===== config.mk =====
export PLATFORM = ihp-sg13g2
export DESIGN_NAME = relm_uart_fifo
export DESIGN_NICKNAME = d
export VERILOG_FILES = /design/src/rtl/relm_uart_fifo.sv
export SDC_FILE = /design/constraint.sdc
export NUM_CORES = 1
export LEC_CHECK = 0
export BUFFER_PORTS_ARGS = -buffer_cell sg13g2_buf_4
export CORE_MARGIN = 24
export CORE_UTILIZATION = 50
export CTS_CLUSTER_DIAMETER = 120
export DETAILED_ROUTE_END_ITERATION = 6
export MAX_ROUTING_LAYER = Metal4
export PLACE_DENSITY = 0.69
export SYNTH_ARGS = -nofsm -noshare
export SYNTH_HDL_FRONTEND = slang
export SYNTH_SLANG_ARGS = --single-unit

===== constraint.sdc =====
create_clock -name clk -period 2.4 [get_ports clk]
set_input_delay 0.36 -clock clk [delete_from_list [all_inputs] [get_ports clk]]
set_output_delay 0.36 -clock clk [all_outputs]
set_load 0.02 [all_outputs]

===== src/rtl/relm_uart_fifo.sv =====
// relm_uart_fifo: full-duplex 8-bit UART with TX/RX FIFOs on a ReLM push/pop port.
// Define RELM_UART_PARITY_EN for 8E1 framing; the default build is 8N1.
`timescale 1ns/1ps
module relm_uart_fifo #(
  parameter int WD     = 32,
  parameter int CLKDIV = 145,
  parameter int OVS    = 3,
  parameter int WAD    = 4
) (
  input  logic        clk,
  input  logic        rst_n_in,
  input  logic        uart_in,
  output logic        uart_out,
  input  logic [WD:0] d_in,
  output logic [WD:0] q_out
);

  localparam int DEPTH = 1 << WAD;
  localparam int CW    = $clog2(CLKDIV);
  localparam int TW    = $clog2(OVS);
  localparam logic [CW-1:0] DIV_LAST  = CW'(CLKDIV - 1);
  localparam logic [TW-1:0] BIT_LAST  = TW'(OVS - 1);
  localparam logic [TW-1:0] HALF_LAST = TW'((OVS - 1) / 2 - 1);

  localparam logic [2:0] S_IDLE      = 3'd0;
  localparam logic [2:0] S_START     = 3'd1;
  localparam logic [2:0] S_DATA      = 3'd2;
`ifdef RELM_UART_PARITY_EN
  localparam logic [2:0] S_PARITY    = 3'd3;
`endif
  localparam logic [2:0] S_STOP      = 3'd4;
  localparam logic [2:0] S_WAIT_HIGH = 3'd5;

  logic [CW-1:0] div_cnt;
  logic          tick;
  logic          rx_meta, rx_sync;
  logic          tx_wr_req, rx_pop_req, clr_req;
  logic          unused_cmd;

  assign tick       = (div_cnt == DIV_LAST);
  assign tx_wr_req  = d_in[WD-1];
  assign rx_pop_req = d_in[WD-2];
  assign clr_req    = d_in[WD-3];
  assign unused_cmd = ^d_in;

  always_ff @(posedge clk or negedge rst_n_in)
    if (!rst_n_in)  div_cnt <= '0;
    else if (tick)  div_cnt <= '0;
    else            div_cnt <= div_cnt + 1'b1;

  always_ff @(posedge clk or negedge rst_n_in)
    if (!rst_n_in) begin
      rx_meta <= 1'b1;
      rx_sync <= 1'b1;
    end else begin
      rx_meta <= uart_in;
      rx_sync <= rx_meta;
    end

  // ---------------- RX FIFO: extra pointer bit separates full from empty
  logic [8:0]   rx_mem [DEPTH];
  logic [WAD:0] rx_wp, rx_rp;
  logic         rx_empty, rx_full, rx_pop, rx_push, rx_wr, ovr_set, overrun;
  logic [8:0]   rx_word, rx_head;

  assign rx_empty = (rx_wp == rx_rp);
  assign rx_full  = (rx_wp[WAD] != rx_rp[WAD]) && (rx_wp[WAD-1:0] == rx_rp[WAD-1:0]);
  assign rx_pop   = rx_pop_req && !rx_empty;
  assign rx_wr    = rx_push && (!rx_full || rx_pop);
  assign ovr_set  = rx_push && rx_full && !rx_pop;
  assign rx_head  = rx_mem[rx_rp[WAD-1:0]];

  always_ff @(posedge clk)
    if (rx_wr) rx_mem[rx_wp[WAD-1:0]] <= rx_word;

  always_ff @(posedge clk or negedge rst_n_in)
    if (!rst_n_in) begin
      rx_wp   <= '0;
      rx_rp   <= '0;
      overrun <= 1'b0;
    end else begin
      if (rx_wr)        rx_wp <= rx_wp + 1'b1;
      if (rx_pop)       rx_rp <= rx_rp + 1'b1;
      if (ovr_set)      overrun <= 1'b1;
      else if (clr_req) overrun <= 1'b0;
    end

  // ---------------- RX FSM
  logic [2:0]    rx_state, rx_bcnt;
  logic [TW-1:0] rx_tcnt;
  logic [7:0]    rx_shift;
`ifdef RELM_UART_PARITY_EN
  logic          rx_par_err;
  assign rx_word = {~rx_sync | rx_par_err, rx_shift};
`else
  assign rx_word = {~rx_sync, rx_shift};
`endif
  assign rx_push = tick && (rx_state == S_STOP) && (rx_tcnt == BIT_LAST);

  always_ff @(posedge clk or negedge rst_n_in)
    if (!rst_n_in) begin
      rx_state   <= S_IDLE;
      rx_tcnt    <= '0;
      rx_bcnt    <= '0;
      rx_shift   <= '0;
`ifdef RELM_UART_PARITY_EN
      rx_par_err <= 1'b0;
`endif
    end else if (tick) begin
      case (rx_state)
        S_IDLE:
          if (!rx_sync) begin
            rx_state <= S_START;
            rx_tcnt  <= '0;
          end
        S_START:
          if (rx_tcnt != HALF_LAST) rx_tcnt <= rx_tcnt + 1'b1;
          else begin
            rx_tcnt  <= '0;
            rx_bcnt  <= '0;
            rx_state <= rx_sync ? S_IDLE : S_DATA;
          end
        S_DATA:
          if (rx_tcnt != BIT_LAST) rx_tcnt <= rx_tcnt + 1'b1;
          else begin
            rx_tcnt  <= '0;
            rx_shift <= {rx_sync, rx_shift[7:1]};
            rx_bcnt  <= rx_bcnt + 1'b1;
`ifdef RELM_UART_PARITY_EN
            if (rx_bcnt == 3'd7) rx_state <= S_PARITY;
`else
            if (rx_bcnt == 3'd7) rx_state <= S_STOP;
`endif
          end
`ifdef RELM_UART_PARITY_EN
        S_PARITY:
          if (rx_tcnt != BIT_LAST) rx_tcnt <= rx_tcnt + 1'b1;
          else begin
            rx_tcnt    <= '0;
            rx_par_err <= rx_sync ^ (^rx_shift);
            rx_state   <= S_STOP;
          end
`endif
        S_STOP:
          if (rx_tcnt != BIT_LAST) rx_tcnt <= rx_tcnt + 1'b1;
          else begin
            rx_tcnt  <= '0;
            rx_state <= rx_sync ? S_IDLE : S_WAIT_HIGH;
          end
        S_WAIT_HIGH:
          if (rx_sync) rx_state <= S_IDLE;
        default: rx_state <= S_IDLE;
      endcase
    end

  // ---------------- TX FIFO
  logic [7:0]   tx_mem [DEPTH];
  logic [WAD:0] tx_wp, tx_rp;
  logic         tx_empty, tx_full, tx_wr, tx_load;
  logic [7:0]   tx_head;

  assign tx_empty = (tx_wp == tx_rp);
  assign tx_full  = (tx_wp[WAD] != tx_rp[WAD]) && (tx_wp[WAD-1:0] == tx_rp[WAD-1:0]);
  assign tx_wr    = tx_wr_req && !tx_full;
  assign tx_head  = tx_mem[tx_rp[WAD-1:0]];

  always_ff @(posedge clk)
    if (tx_wr) tx_mem[tx_wp[WAD-1:0]] <= d_in[7:0];

  always_ff @(posedge clk or negedge rst_n_in)
    if (!rst_n_in) begin
      tx_wp <= '0;
      tx_rp <= '0;
    end else begin
      if (tx_wr)   tx_wp <= tx_wp + 1'b1;
      if (tx_load) tx_rp <= tx_rp + 1'b1;
    end

  // ---------------- TX FSM: a queued byte loads straight from STOP so frames run gap-free
  logic [2:0]    tx_state, tx_bcnt;
  logic [TW-1:0] tx_tcnt;
  logic [7:0]    tx_shift;
`ifdef RELM_UART_PARITY_EN
  logic          tx_par;
`endif
  assign tx_load = tick && !tx_empty &&
                   ((tx_state == S_IDLE) || ((tx_state == S_STOP) && (tx_tcnt == BIT_LAST)));

  always_ff @(posedge clk or negedge rst_n_in)
    if (!rst_n_in) begin
      tx_state <= S_IDLE;
      tx_tcnt  <= '0;
      tx_bcnt  <= '0;
      tx_shift <= '0;
      uart_out <= 1'b1;
`ifdef RELM_UART_PARITY_EN
      tx_par   <= 1'b0;
`endif
    end else if (tx_load) begin
      tx_state <= S_START;
      tx_tcnt  <= '0;
      tx_shift <= tx_head;
      uart_out <= 1'b0;
`ifdef RELM_UART_PARITY_EN
      tx_par   <= ^tx_head;
`endif
    end else if (tick && (tx_state != S_IDLE)) begin
      if (tx_tcnt != BIT_LAST) tx_tcnt <= tx_tcnt + 1'b1;
      else begin
        tx_tcnt <= '0;
        case (tx_state)
          S_START: begin
            tx_state <= S_DATA;
            tx_bcnt  <= '0;
            uart_out <= tx_shift[0];
          end
          S_DATA:
            if (tx_bcnt == 3'd7) begin
`ifdef RELM_UART_PARITY_EN
              tx_state <= S_PARITY;
              uart_out <= tx_par;
`else
              tx_state <= S_STOP;
              uart_out <= 1'b1;
`endif
            end else begin
              tx_bcnt  <= tx_bcnt + 1'b1;
              tx_shift <= {1'b0, tx_shift[7:1]};
              uart_out <= tx_shift[1];
            end
`ifdef RELM_UART_PARITY_EN
          S_PARITY: begin
            tx_state <= S_STOP;
            uart_out <= 1'b1;
          end
`endif
          default: begin
            tx_state <= S_IDLE;
            uart_out <= 1'b1;
          end
        endcase
      end
    end

  // ---------------- status word; head fields read as zero while the RX FIFO is empty
  logic [WD:0] status;

  always_comb begin
    status       = '0;
    status[WD-1] = !tx_full;
    status[WD-2] = !rx_empty;
    status[WD-3] = overrun;
    if (!rx_empty) begin
      status[WD-4] = rx_head[8];
      status[7:0]  = rx_head[7:0];
    end
  end

  always_ff @(posedge clk or negedge rst_n_in)
    if (!rst_n_in) q_out <= '0;
    else           q_out <= status;

endmodule


==> run summary, run 1 <==
Sum Neg Setup Slack: 0 ns
max-fanout violation count: 0
diode count: 0
Clk Latency, worst-skew pair: 0.32 ns
DR pass1 iterations: 4
Netlist cell types: 38
total number of vias: 9,371
Die Width: 295 µm
Area Growth Syn to Fin: 13.5%
clk sink count: 348
Worst-path clk slew: 0.03 ns
Hold Path Class: input port to flip-flop
ordered cell list for the critical path: xor2_1, nor4_2, nand2_1, buf_1, nand4_1, mux2_1
Seq/Total Area, Yosys: 55.9%
Core ar.: 59,700 µm²
Yosys reg bits: 348
crit start category: flip-flop
CTS Buffer Depth: 3
Hold Buf Count CTS: 0
run status: completed
Critical path origin: tx_rp[0]$_DFFE_PN0P_
post-synth top area share: 55.9%
clock root buffer: buf_8
commonest non-fill, non-tap cell in the layout: dfrbpq_1
Storage cell area: 17,000 µm²
Cells after Synth: 1,256
vias per inst: 5.90
total leakage power: 1790 nW
wire length per cell: 28.0 µm
Clock Skew: 0.00693 ns
top cells by area, synth: dfrbpq_1, mux2_1, mux4_1, buf_1, nand3_1
PD cells: 498 nW/µm²
Crit path largest cell delay: 0.71 ns
flop-to-flop setup slack: 0.36 ns
crit path max-delay cell type: nand4_1
Peak VDD IR: 10.6 mV
routability-driven placement congestion ratio: 0.562
critical path capture point type: flip-flop
measured slew at the worst slew-check pin: 0.855 ns
dpl hpwl: 33,800 µm
Mean Syn Cell Area: 24.3 µm²
multi-input logic area: 11,700 µm²
CP bufs+invs: 1
Iteration-0 DRC Markers: 396
Synth Flop Type: dfrbpq_1
Chip Height: 295 µm
# setup viols final: 0
DRT antenna net count: 0
Nets: 1,621
post-CTS sizing: 0
filler instances: 2,931
Netlist Area Pre-Place: 30,500 µm²
die area: 87,000 µm²
min Tclk post-route: 2.04 ns
Min-Delay Startpoint: uart_in
Top delay family on crit path: simple AND/OR/NAND/NOR gates
largest net degree at the start of global routing: 9
Max Cap Viol: 0
Final Hold Vio Count: 0
Final period util: 85.2%
initial core utilization: 51.1%
DRC Markers: 0
gr usage total: 9.38%
H-tree levels: 3
FF-to-FF Start: tx_rp[0]$_DFFE_PN0P_
Synth area leader: dfrbpq_1
final wirelength: 44,500 µm
GR Overflow Total: 0
first-pass GRT wire length: 70,600 µm
Slew Limit Fails: 0
YS warnings: 1
worst hold slack: 0.160 ns
most frequent cells in the layout: dfrbpq_1, mux2_1, tiehi
worst-path fanout max: 8
Worst EP arrival: 2.24 ns
critical path type: flip-flop to flip-flop
num rows: 64
layout cell share with drive strength beyond 1: 7.56%
Buffers on Ports: 26
TritonCTS Buffers: 53
fmax: 0.489 GHz
I/O pin total: 70
worst rel slew slack: 65.9%
CTS tree: done
Post CTS Setup Buffer Count: 0
RSZ-0062 raised after global routing: false
n_taps: 0
initial antenna violation count: 0
CP Data Required Time: 2.59 ns
vias in the first global route: 10,400
-- routing by layer --
metal	share of wire (%)	track usage, %	wire (µm)	up-vias
Metal5	0	-	0	-
Metal4	1.4	0.0745	636	0
Metal3	42	10.6	18800	91
Metal2	56	17.1	25000	4147
Metal1	-	-	-	5133
-- report_power, final --
part / internal [mW] / switching (mW)
clock network: 3.17 / 1.65
registers: 9.37 / 0.422
logic: 1.73 / 0.883
-- cells in the mapped netlist (7+ instances only) --
cell and number:
or2_1 9, nand2b_1 39, nand3_1 45, nand2_1 47, nor4_2 18, buf_2 36, buf_1 97, nor2b_1 12
dfrbpq_1 348, buf_4 7, inv_1 12, nand4_1 25, a21oi_1 19, o21ai_1 25, buf_8 17, nor2_1 30
mux4_1 64, mux2_1 303, xor2_1 13, and2_1 25, xnor2_1 24
-- logic make-up after synthesis --
logic type,Yosys count,share of synthesized area [%]
xor gates and xnor gates,37,1.76
other,2,0.0476
muxes,367,26.0
AOI/OAI and AO/OA,53,1.67
DFF,348,55.9
and+or+nand+nor,278,9.00
buffers and inverters,171,5.54
-- worst register-to-register path: stages, from the launching register on --
cell and delay (ns):
dfrbpq_1 0.33, xor2_1 0.20, nor4_2 0.08, nand2_1 0.13, buf_1 0.18, nand4_1 0.71
mux2_1 0.29
-- through the flow --
stage	setup slack [ns]	total power, mW	instance area [µm²]	instances	util [%]
finish	0.356	17.2	34600	1588	58.0
global route	0.216	17.8	34600	1588	58.0
CTS	0.329	17.3	34600	1588	58.0
detailed placement	0.344	12.5	32200	1530	54.0
global placement	0.402	12.4	32200	1530	54.0
floorplan	0.943	12.0	32600	1547	-
-- final cells by class --
class,count,share of cell area [%]
sequential,348,49.3
clock buffer,57,6.91
clock inverter,1,0.0315
timing repair buffer,142,3.58
inverter,12,0.189
multi-input combinational,735,33.9
tie,293,6.14
-- state kept, by name, indices dropped and copies added, names as in the netlist, 3 cells and up --
| register | count |
|---|---|
| div_cnt | 8 |
| q_out | 12 |
| rx_bcnt | 3 |
| rx_mem | 144 |
| rx_rp | 5 |
| rx_shift | 8 |
| rx_state | 3 |
| rx_wp | 5 |
| tx_bcnt | 3 |
| tx_mem | 128 |
| tx_rp | 5 |
| tx_shift | 8 |
| tx_state | 3 |
| tx_wp | 5 |
-- final timing paths --
path	depth (start not counted)	to
setup / recovery	6	tx_mem[6][2]$_DFFE_PP_
hold / removal	2	rx_meta$_DFF_PN1_
setup reg to reg	6	tx_mem[6][2]$_DFFE_PP_
hold reg to reg	0	rx_sync$_DFF_PN1_
max in group asynchronous	4	div_cnt[5]$_DFF_PN0_
min in group asynchronous	1	rx_tcnt[0]$_DFFE_PN0P_
(Power assumes the default switching activity.)
==> run 2, diff against run 1 <==
- CORE_UTILIZATION: 50 -> 60
- PLACE_DENSITY: 0.69 -> 0.81
==> run 2 against run 1 <==
Sequential share of layout area down 0.14 points; clock-buffer cell count stayed put; fmax is 0.82% higher; global-route usage up 2.4 points; clock power is essentially flat; critical endpoint is now rx_mem[4][1]$_DFFE_PP_.
==> run summary, run 2 (synthesis gave the netlist of run 1 again) <==
run status: completed
clk sink count: 348
ordered cell list for the critical path: nor2b_2, and4_1, nand4_1, buf_1, buf_1, nor4_2, buf_1, mux2_1
critical path capture point type: flip-flop
num rows: 58
CP bufs+invs: 3
Routed Metal3 length: 21,600 µm
crit path max-delay cell type: buf_1
fmax: 0.493 GHz
CTS Buffer Depth: 3
Worst EP arrival: 2.23 ns
Final period util: 84.5%
filler instances: 1,987
n_taps: 0
Worst path most repeated cell: buf_1
crit start category: flip-flop
WP depth: 8
wire length per cell: 29.9 µm
Final Hold Vio Count: 0
Chip Height: 273 µm
dpl hpwl: 34,900 µm
diode count: 0
first-pass GRT wire length: 75,000 µm
measured slew at the worst slew-check pin: 0.869 ns
flop-to-flop setup slack: 0.37 ns
Crit path largest cell delay: 0.34 ns
Area Growth Syn to Fin: 13.9%
Iteration-0 DRC Markers: 368
Top delay family on crit path: buffers and inverters
H-tree levels: 3
Peak VDD IR: 9.01 mV
Layout Utilization: 70.3%
DR pass1 iterations: 4
worst-path fanout max: 8
Worst Hold End: rx_meta$_DFF_PN1_
# setup viols final: 0
Sum Neg Setup Slack: 0 ns
initial core utilization: 61.8%
Die Width: 273 µm
Slew Limit Fails: 0
Hold Path Class: input port to flip-flop
Clock Skew: 0.0105 ns
RSZ-0062 raised after global routing: false
vias per inst: 6.07
Worst-path clk slew: 0.03 ns
min Tclk post-route: 2.03 ns
initial antenna violation count: 0
Nets: 1,631
die area: 74,700 µm²
TritonCTS Buffers: 53
Core ar.: 49,400 µm²
design area: 34,700 µm²
Min-Delay Startpoint: uart_in
layout cell share with drive strength beyond 1: 7.70%
critical path type: flip-flop to flip-flop
Buffers on Ports: 26
GR Overflow Total: 0
Hold Buf Count CTS: 0
CP Data Required Time: 2.60 ns
max-fanout violation count: 0
reg2reg path depth: 8
Max Cap Viol: 0
Largest register FFs: 144
Clk Latency, worst-skew pair: 0.32 ns
CTS tree: done
Post-DP Area: 32,300 µm²
clock root buffer: buf_8
vias in the first global route: 10,600
largest net degree at the start of global routing: 9
wl on Metal2: 25,900 µm
PD cells: 497 nW/µm²
worst rel slew slack: 65.3%
gr usage total: 11.7%
FF-to-FF End: rx_mem[4][1]$_DFFE_PP_
FF-to-FF Start: div_cnt[4]$_DFF_PN0_
I/O pin total: 70
final wirelength: 47,800 µm
DRT antenna net count: 0
Post CTS Setup Buffer Count: 0
Hold Path Stages: 2
total leakage power: 1170 nW
DRC Markers: 0
post-CTS sizing: 0
commonest non-fill, non-tap cell in the layout: dfrbpq_1
routed length on Metal4: 434 µm
most frequent cells in the layout: dfrbpq_1, mux2_1, tiehi
routability-driven placement congestion ratio: 0.558
total number of vias: 9,706
run 2: routing by layer:
metal   track usage (%)  share of wire (%)  vias to the layer above
Metal5                -                  0                        -
Metal4           0.0348               0.91                        0
Metal3             14.0                 45                       82
Metal2             20.6                 54                     4476
Metal1                -                  -                     5148
run 2: through the flow:
stage	std cells	worst slack (ns)	total power [mW]	hold WS [ns]
2_1_floorplan	1547	0.943	12.0	0.184
3_3_place_gp	1540	0.417	12.4	0.193
3_5_place_dp	1540	0.402	12.5	0.188
4_1_cts	1598	0.354	17.3	0.143
5_1_grt	1598	0.176	17.7	0.134
6_report	1598	0.373	17.3	0.173
run 2: cell type report:
type	instances	area (µm²)	share of cell area, %
sequential	348	17000	49.1
multi-input combinational	735	11700	33.8
clock buffer	57	2390	6.89
tie	293	2130	6.13
timing repair buffer	152	1340	3.85
inverter	12	65.3	0.188
clock inverter	1	10.9	0.0314
run 2: how the worst max path moves through the flow:
stage / endpoint / start
2_1_floorplan: rx_mem[1][0]$_DFFE_PP_ / div_cnt[4]$_DFF_PN0_
6_report: rx_mem[4][1]$_DFFE_PP_ / div_cnt[4]$_DFF_PN0_
3_3_place_gp: rx_mem[15][1]$_DFFE_PP_ / div_cnt[4]$_DFF_PN0_
5_1_grt: rx_mem[4][1]$_DFFE_PP_ / div_cnt[4]$_DFF_PN0_
3_5_place_dp: rx_mem[15][0]$_DFFE_PP_ / div_cnt[4]$_DFF_PN0_
4_1_cts: rx_mem[4][1]$_DFFE_PP_ / div_cnt[4]$_DFF_PN0_
run 2: power breakdown:
group | internal (mW) | switching, mW
clock | 3.17 | 1.65
combinational | 1.73 | 0.903
sequential | 9.37 | 0.435
total | 14.3 | 2.99
==> run 3, diff against run 2 <==
- ABC_AREA: not set -> 1
- clock period: 2.4 -> 1.9 ns (I/O delays scaled with it)
==> run 3 against run 2 <==
Design area grew 7.7%; combinational power increased by 41%; worst hold slack got worse by 0.099 ns; worst setup slack lost 0.19 ns; synthesized area rose by 9.4%; final cell count rose by 61%; global-route usage up 2.7 points; synthesized cell count increased by 73%.
==> run summary, run 3 <==
top cells by area, synth: dfrbpq_1, nand2_1, nand3_1, nand4_1, o21ai_1
critical path capture point type: flip-flop
filler-free cell count of the finished design: 2,568
CTS Buffer Depth: 3
flop-to-flop setup slack: 0.18 ns
RSZ-0062 raised after global routing: false
WP depth: 9
Slew Limit Fails: 0
Seq/Total Area, Yosys: 51.1%
Yosys reg bits: 348
Placed Cells: 2,509
num rows: 61
ordered cell list for the critical path: inv_1, nor3_2, nand3_1, nor3_2, buf_4, buf_1, buf_1, nand4_1, nand2_1
total number of vias: 15,700
Min-Delay Startpoint: uart_in
most frequent cell after synthesis: nand2_1
Netlist cell types: 33
Area Growth Syn to Fin: 12.0%
YS warnings: 1
Top delay family on crit path: simple AND/OR/NAND/NOR gates
Largest register FFs: 144
Clock Skew: 0.0133 ns
initial core utilization: 61.4%
Worst EP arrival: 1.92 ns
crit start category: flip-flop
Chip Height: 284 µm
routability-driven placement congestion ratio: 0.701
Peak VDD IR: 21.3 mV
dpl hpwl: 50,000 µm
Cells after Synth: 2,167
worst rel slew slack: 82.6%
most frequent cells after synthesis: nand2_1, dfrbpq_1, nand3_1, o21ai_1, nand4_1
Hold Buf Count CTS: 0
CTS tree: done
initial antenna violation count: 0
I/O pin total: 70
Netlist Area Pre-Place: 33,400 µm²
DRC Markers: 0
Mean Syn Cell Area: 15.4 µm²
die area: 80,500 µm²
Iteration-0 DRC Markers: 967
Worst-path clk slew: 0.03 ns
Nets: 2,601
Core ar.: 54,300 µm²
n_taps: 0
Synth Flop Type: dfrbpq_1
first-pass GRT wire length: 102,000 µm
Hold Path Class: input port to flip-flop
Simple-Gate Fraction of Synth Area: 30.5%
min Tclk post-route: 1.72 ns
diode count: 0
largest family of logic cells by synthesized area: simple AND/OR/NAND/NOR gates
Sum Neg Setup Slack: 0 ns
total leakage power: 1270 nW
Critical path origin: rx_state[2]$_DFFE_PN0P_
GR Overflow Total: 0
Die Width: 284 µm
# setup viols final: 0
DR pass1 iterations: 5
critical path type: flip-flop to flip-flop
filler instances: 2,585
post-synthesis xor/xnor area fraction: 1.17%
most frequent cells in the layout: nand2_1, dfrbpq_1, tiehi
Final Hold Vio Count: 0
clk sink count: 348
compound-cell area share of the yosys netlist: 6.73%
H-tree levels: 3
Hold Path Stages: 2
Synth area leader: dfrbpq_1
vias per inst: 6.10
run status: completed
crit path max-delay cell type: nor3_2
CP bufs+invs: 4
Crit path largest cell delay: 0.25 ns
commonest non-fill, non-tap cell in the layout: nand2_1
worst-path fanout max: 7
measured slew at the worst slew-check pin: 0.437 ns
fmax: 0.583 GHz
max-fanout violation count: 0
layout cell share with drive strength beyond 1: 6.85%
post-synth top area share: 51.1%
PD cells: 597 nW/µm²
Buffers on Ports: 26
DRT antenna net count: 0
clock root buffer: buf_8
mux cell area share after synthesis: 0.0544%
FF-to-FF Start: rx_state[2]$_DFFE_PN0P_
FF-to-FF End: rx_mem[10][1]$_DFFE_PP_
reg2reg path depth: 9
gr usage total: 14.4%
CP Data Required Time: 2.11 ns
wire length per cell: 25.4 µm
largest net degree at the start of global routing: 9
TritonCTS Buffers: 53
Worst Hold End: rx_meta$_DFF_PN1_
final wirelength: 65,100 µm
Clk Latency, worst-skew pair: 0.33 ns
Max Cap Viol: 0
Final period util: 90.3%
vias in the first global route: 15,200
run 3: cell types whose count changed in the layout (fill, tap and decap cells not counted), moves of 14 or more:
cell / change
o21ai_1: +102
nand2b_1: +63
inv_1: +93
nor4_2: -18
mux2_1: -302
nand3_1: +196
mux4_1: -64
a22oi_1: +14
nand2_1: +558
a21oi_1: +74
and2_1: -22
buf_1: +115
nand2_2: +40
nand4_1: +101
run 3: report_power, final:
part	internal [mW]	switching (mW)
registers	11.9	0.532
clock network	4.00	2.16
logic	1.32	2.40
total	17.2	5.09
run 3: cell families (layout without fill, tap and decap cells):
family	after synthesis	in the layout
compound gates	242	242
buf+inv	339	449
mux	1	1
simple gates	1208	1208
xor+xnor	27	27
flops	348	348
other cells	2	293
run 3: metal layers:
layer / track usage (%) / up-vias / wire length [µm]
Metal3: 14.5 / 626 / 25600
Metal4: 0.820 / 0 / 4790
Metal1: - / 7859 / -
Metal5: - / - / 0
Metal2: 27.9 / 7185 / 34800
run 3: timing repair:
action	4_1_cts	5_1_grt
setup buffers	0	1
endpoints found under the setup margin	0	1
gates resized for setup	0	0
run 3: how the worst max path moves through the flow:
stage                                          to  slack [ns]
after detailed placement   rx_mem[4][2]$_DFFE_PP_        0.17
after CTS                  rx_mem[4][2]$_DFFE_PP_        0.15
after global routing      rx_mem[10][1]$_DFFE_PP_        0.04
after global placement     rx_mem[5][6]$_DFFE_PP_        0.24
final                     rx_mem[10][1]$_DFFE_PP_        0.18
after floorplan            rx_mem[0][5]$_DFFE_PP_        0.56
run 3: cell type report:
class	count	area [µm²]	area share (%)
clock buffers	57	2390	6.39
clock inverters	1	10.9	0.0291
inverters	113	637	1.70
multi-input cells	1478	12800	34.4
flip-flops and latches	348	17000	45.6
tie cells	293	2130	5.69
repair buffers	278	2320	6.20
run 3: per-stage QoR:
step                      hold slack [ns]  util (%)  power [mW]  setup WS [ns]  area, µm²
after floorplan                     0.184         -        15.0          0.559      35500
after global placement              0.186      64.3        16.0          0.244      34900
after detailed placement            0.195      64.3        16.1          0.172      34900
after CTS                          0.0530      68.7        22.3          0.147      37300
after global routing               0.0381      68.8        23.1         0.0428      37400
final                              0.0740      68.8        22.3          0.184      37400
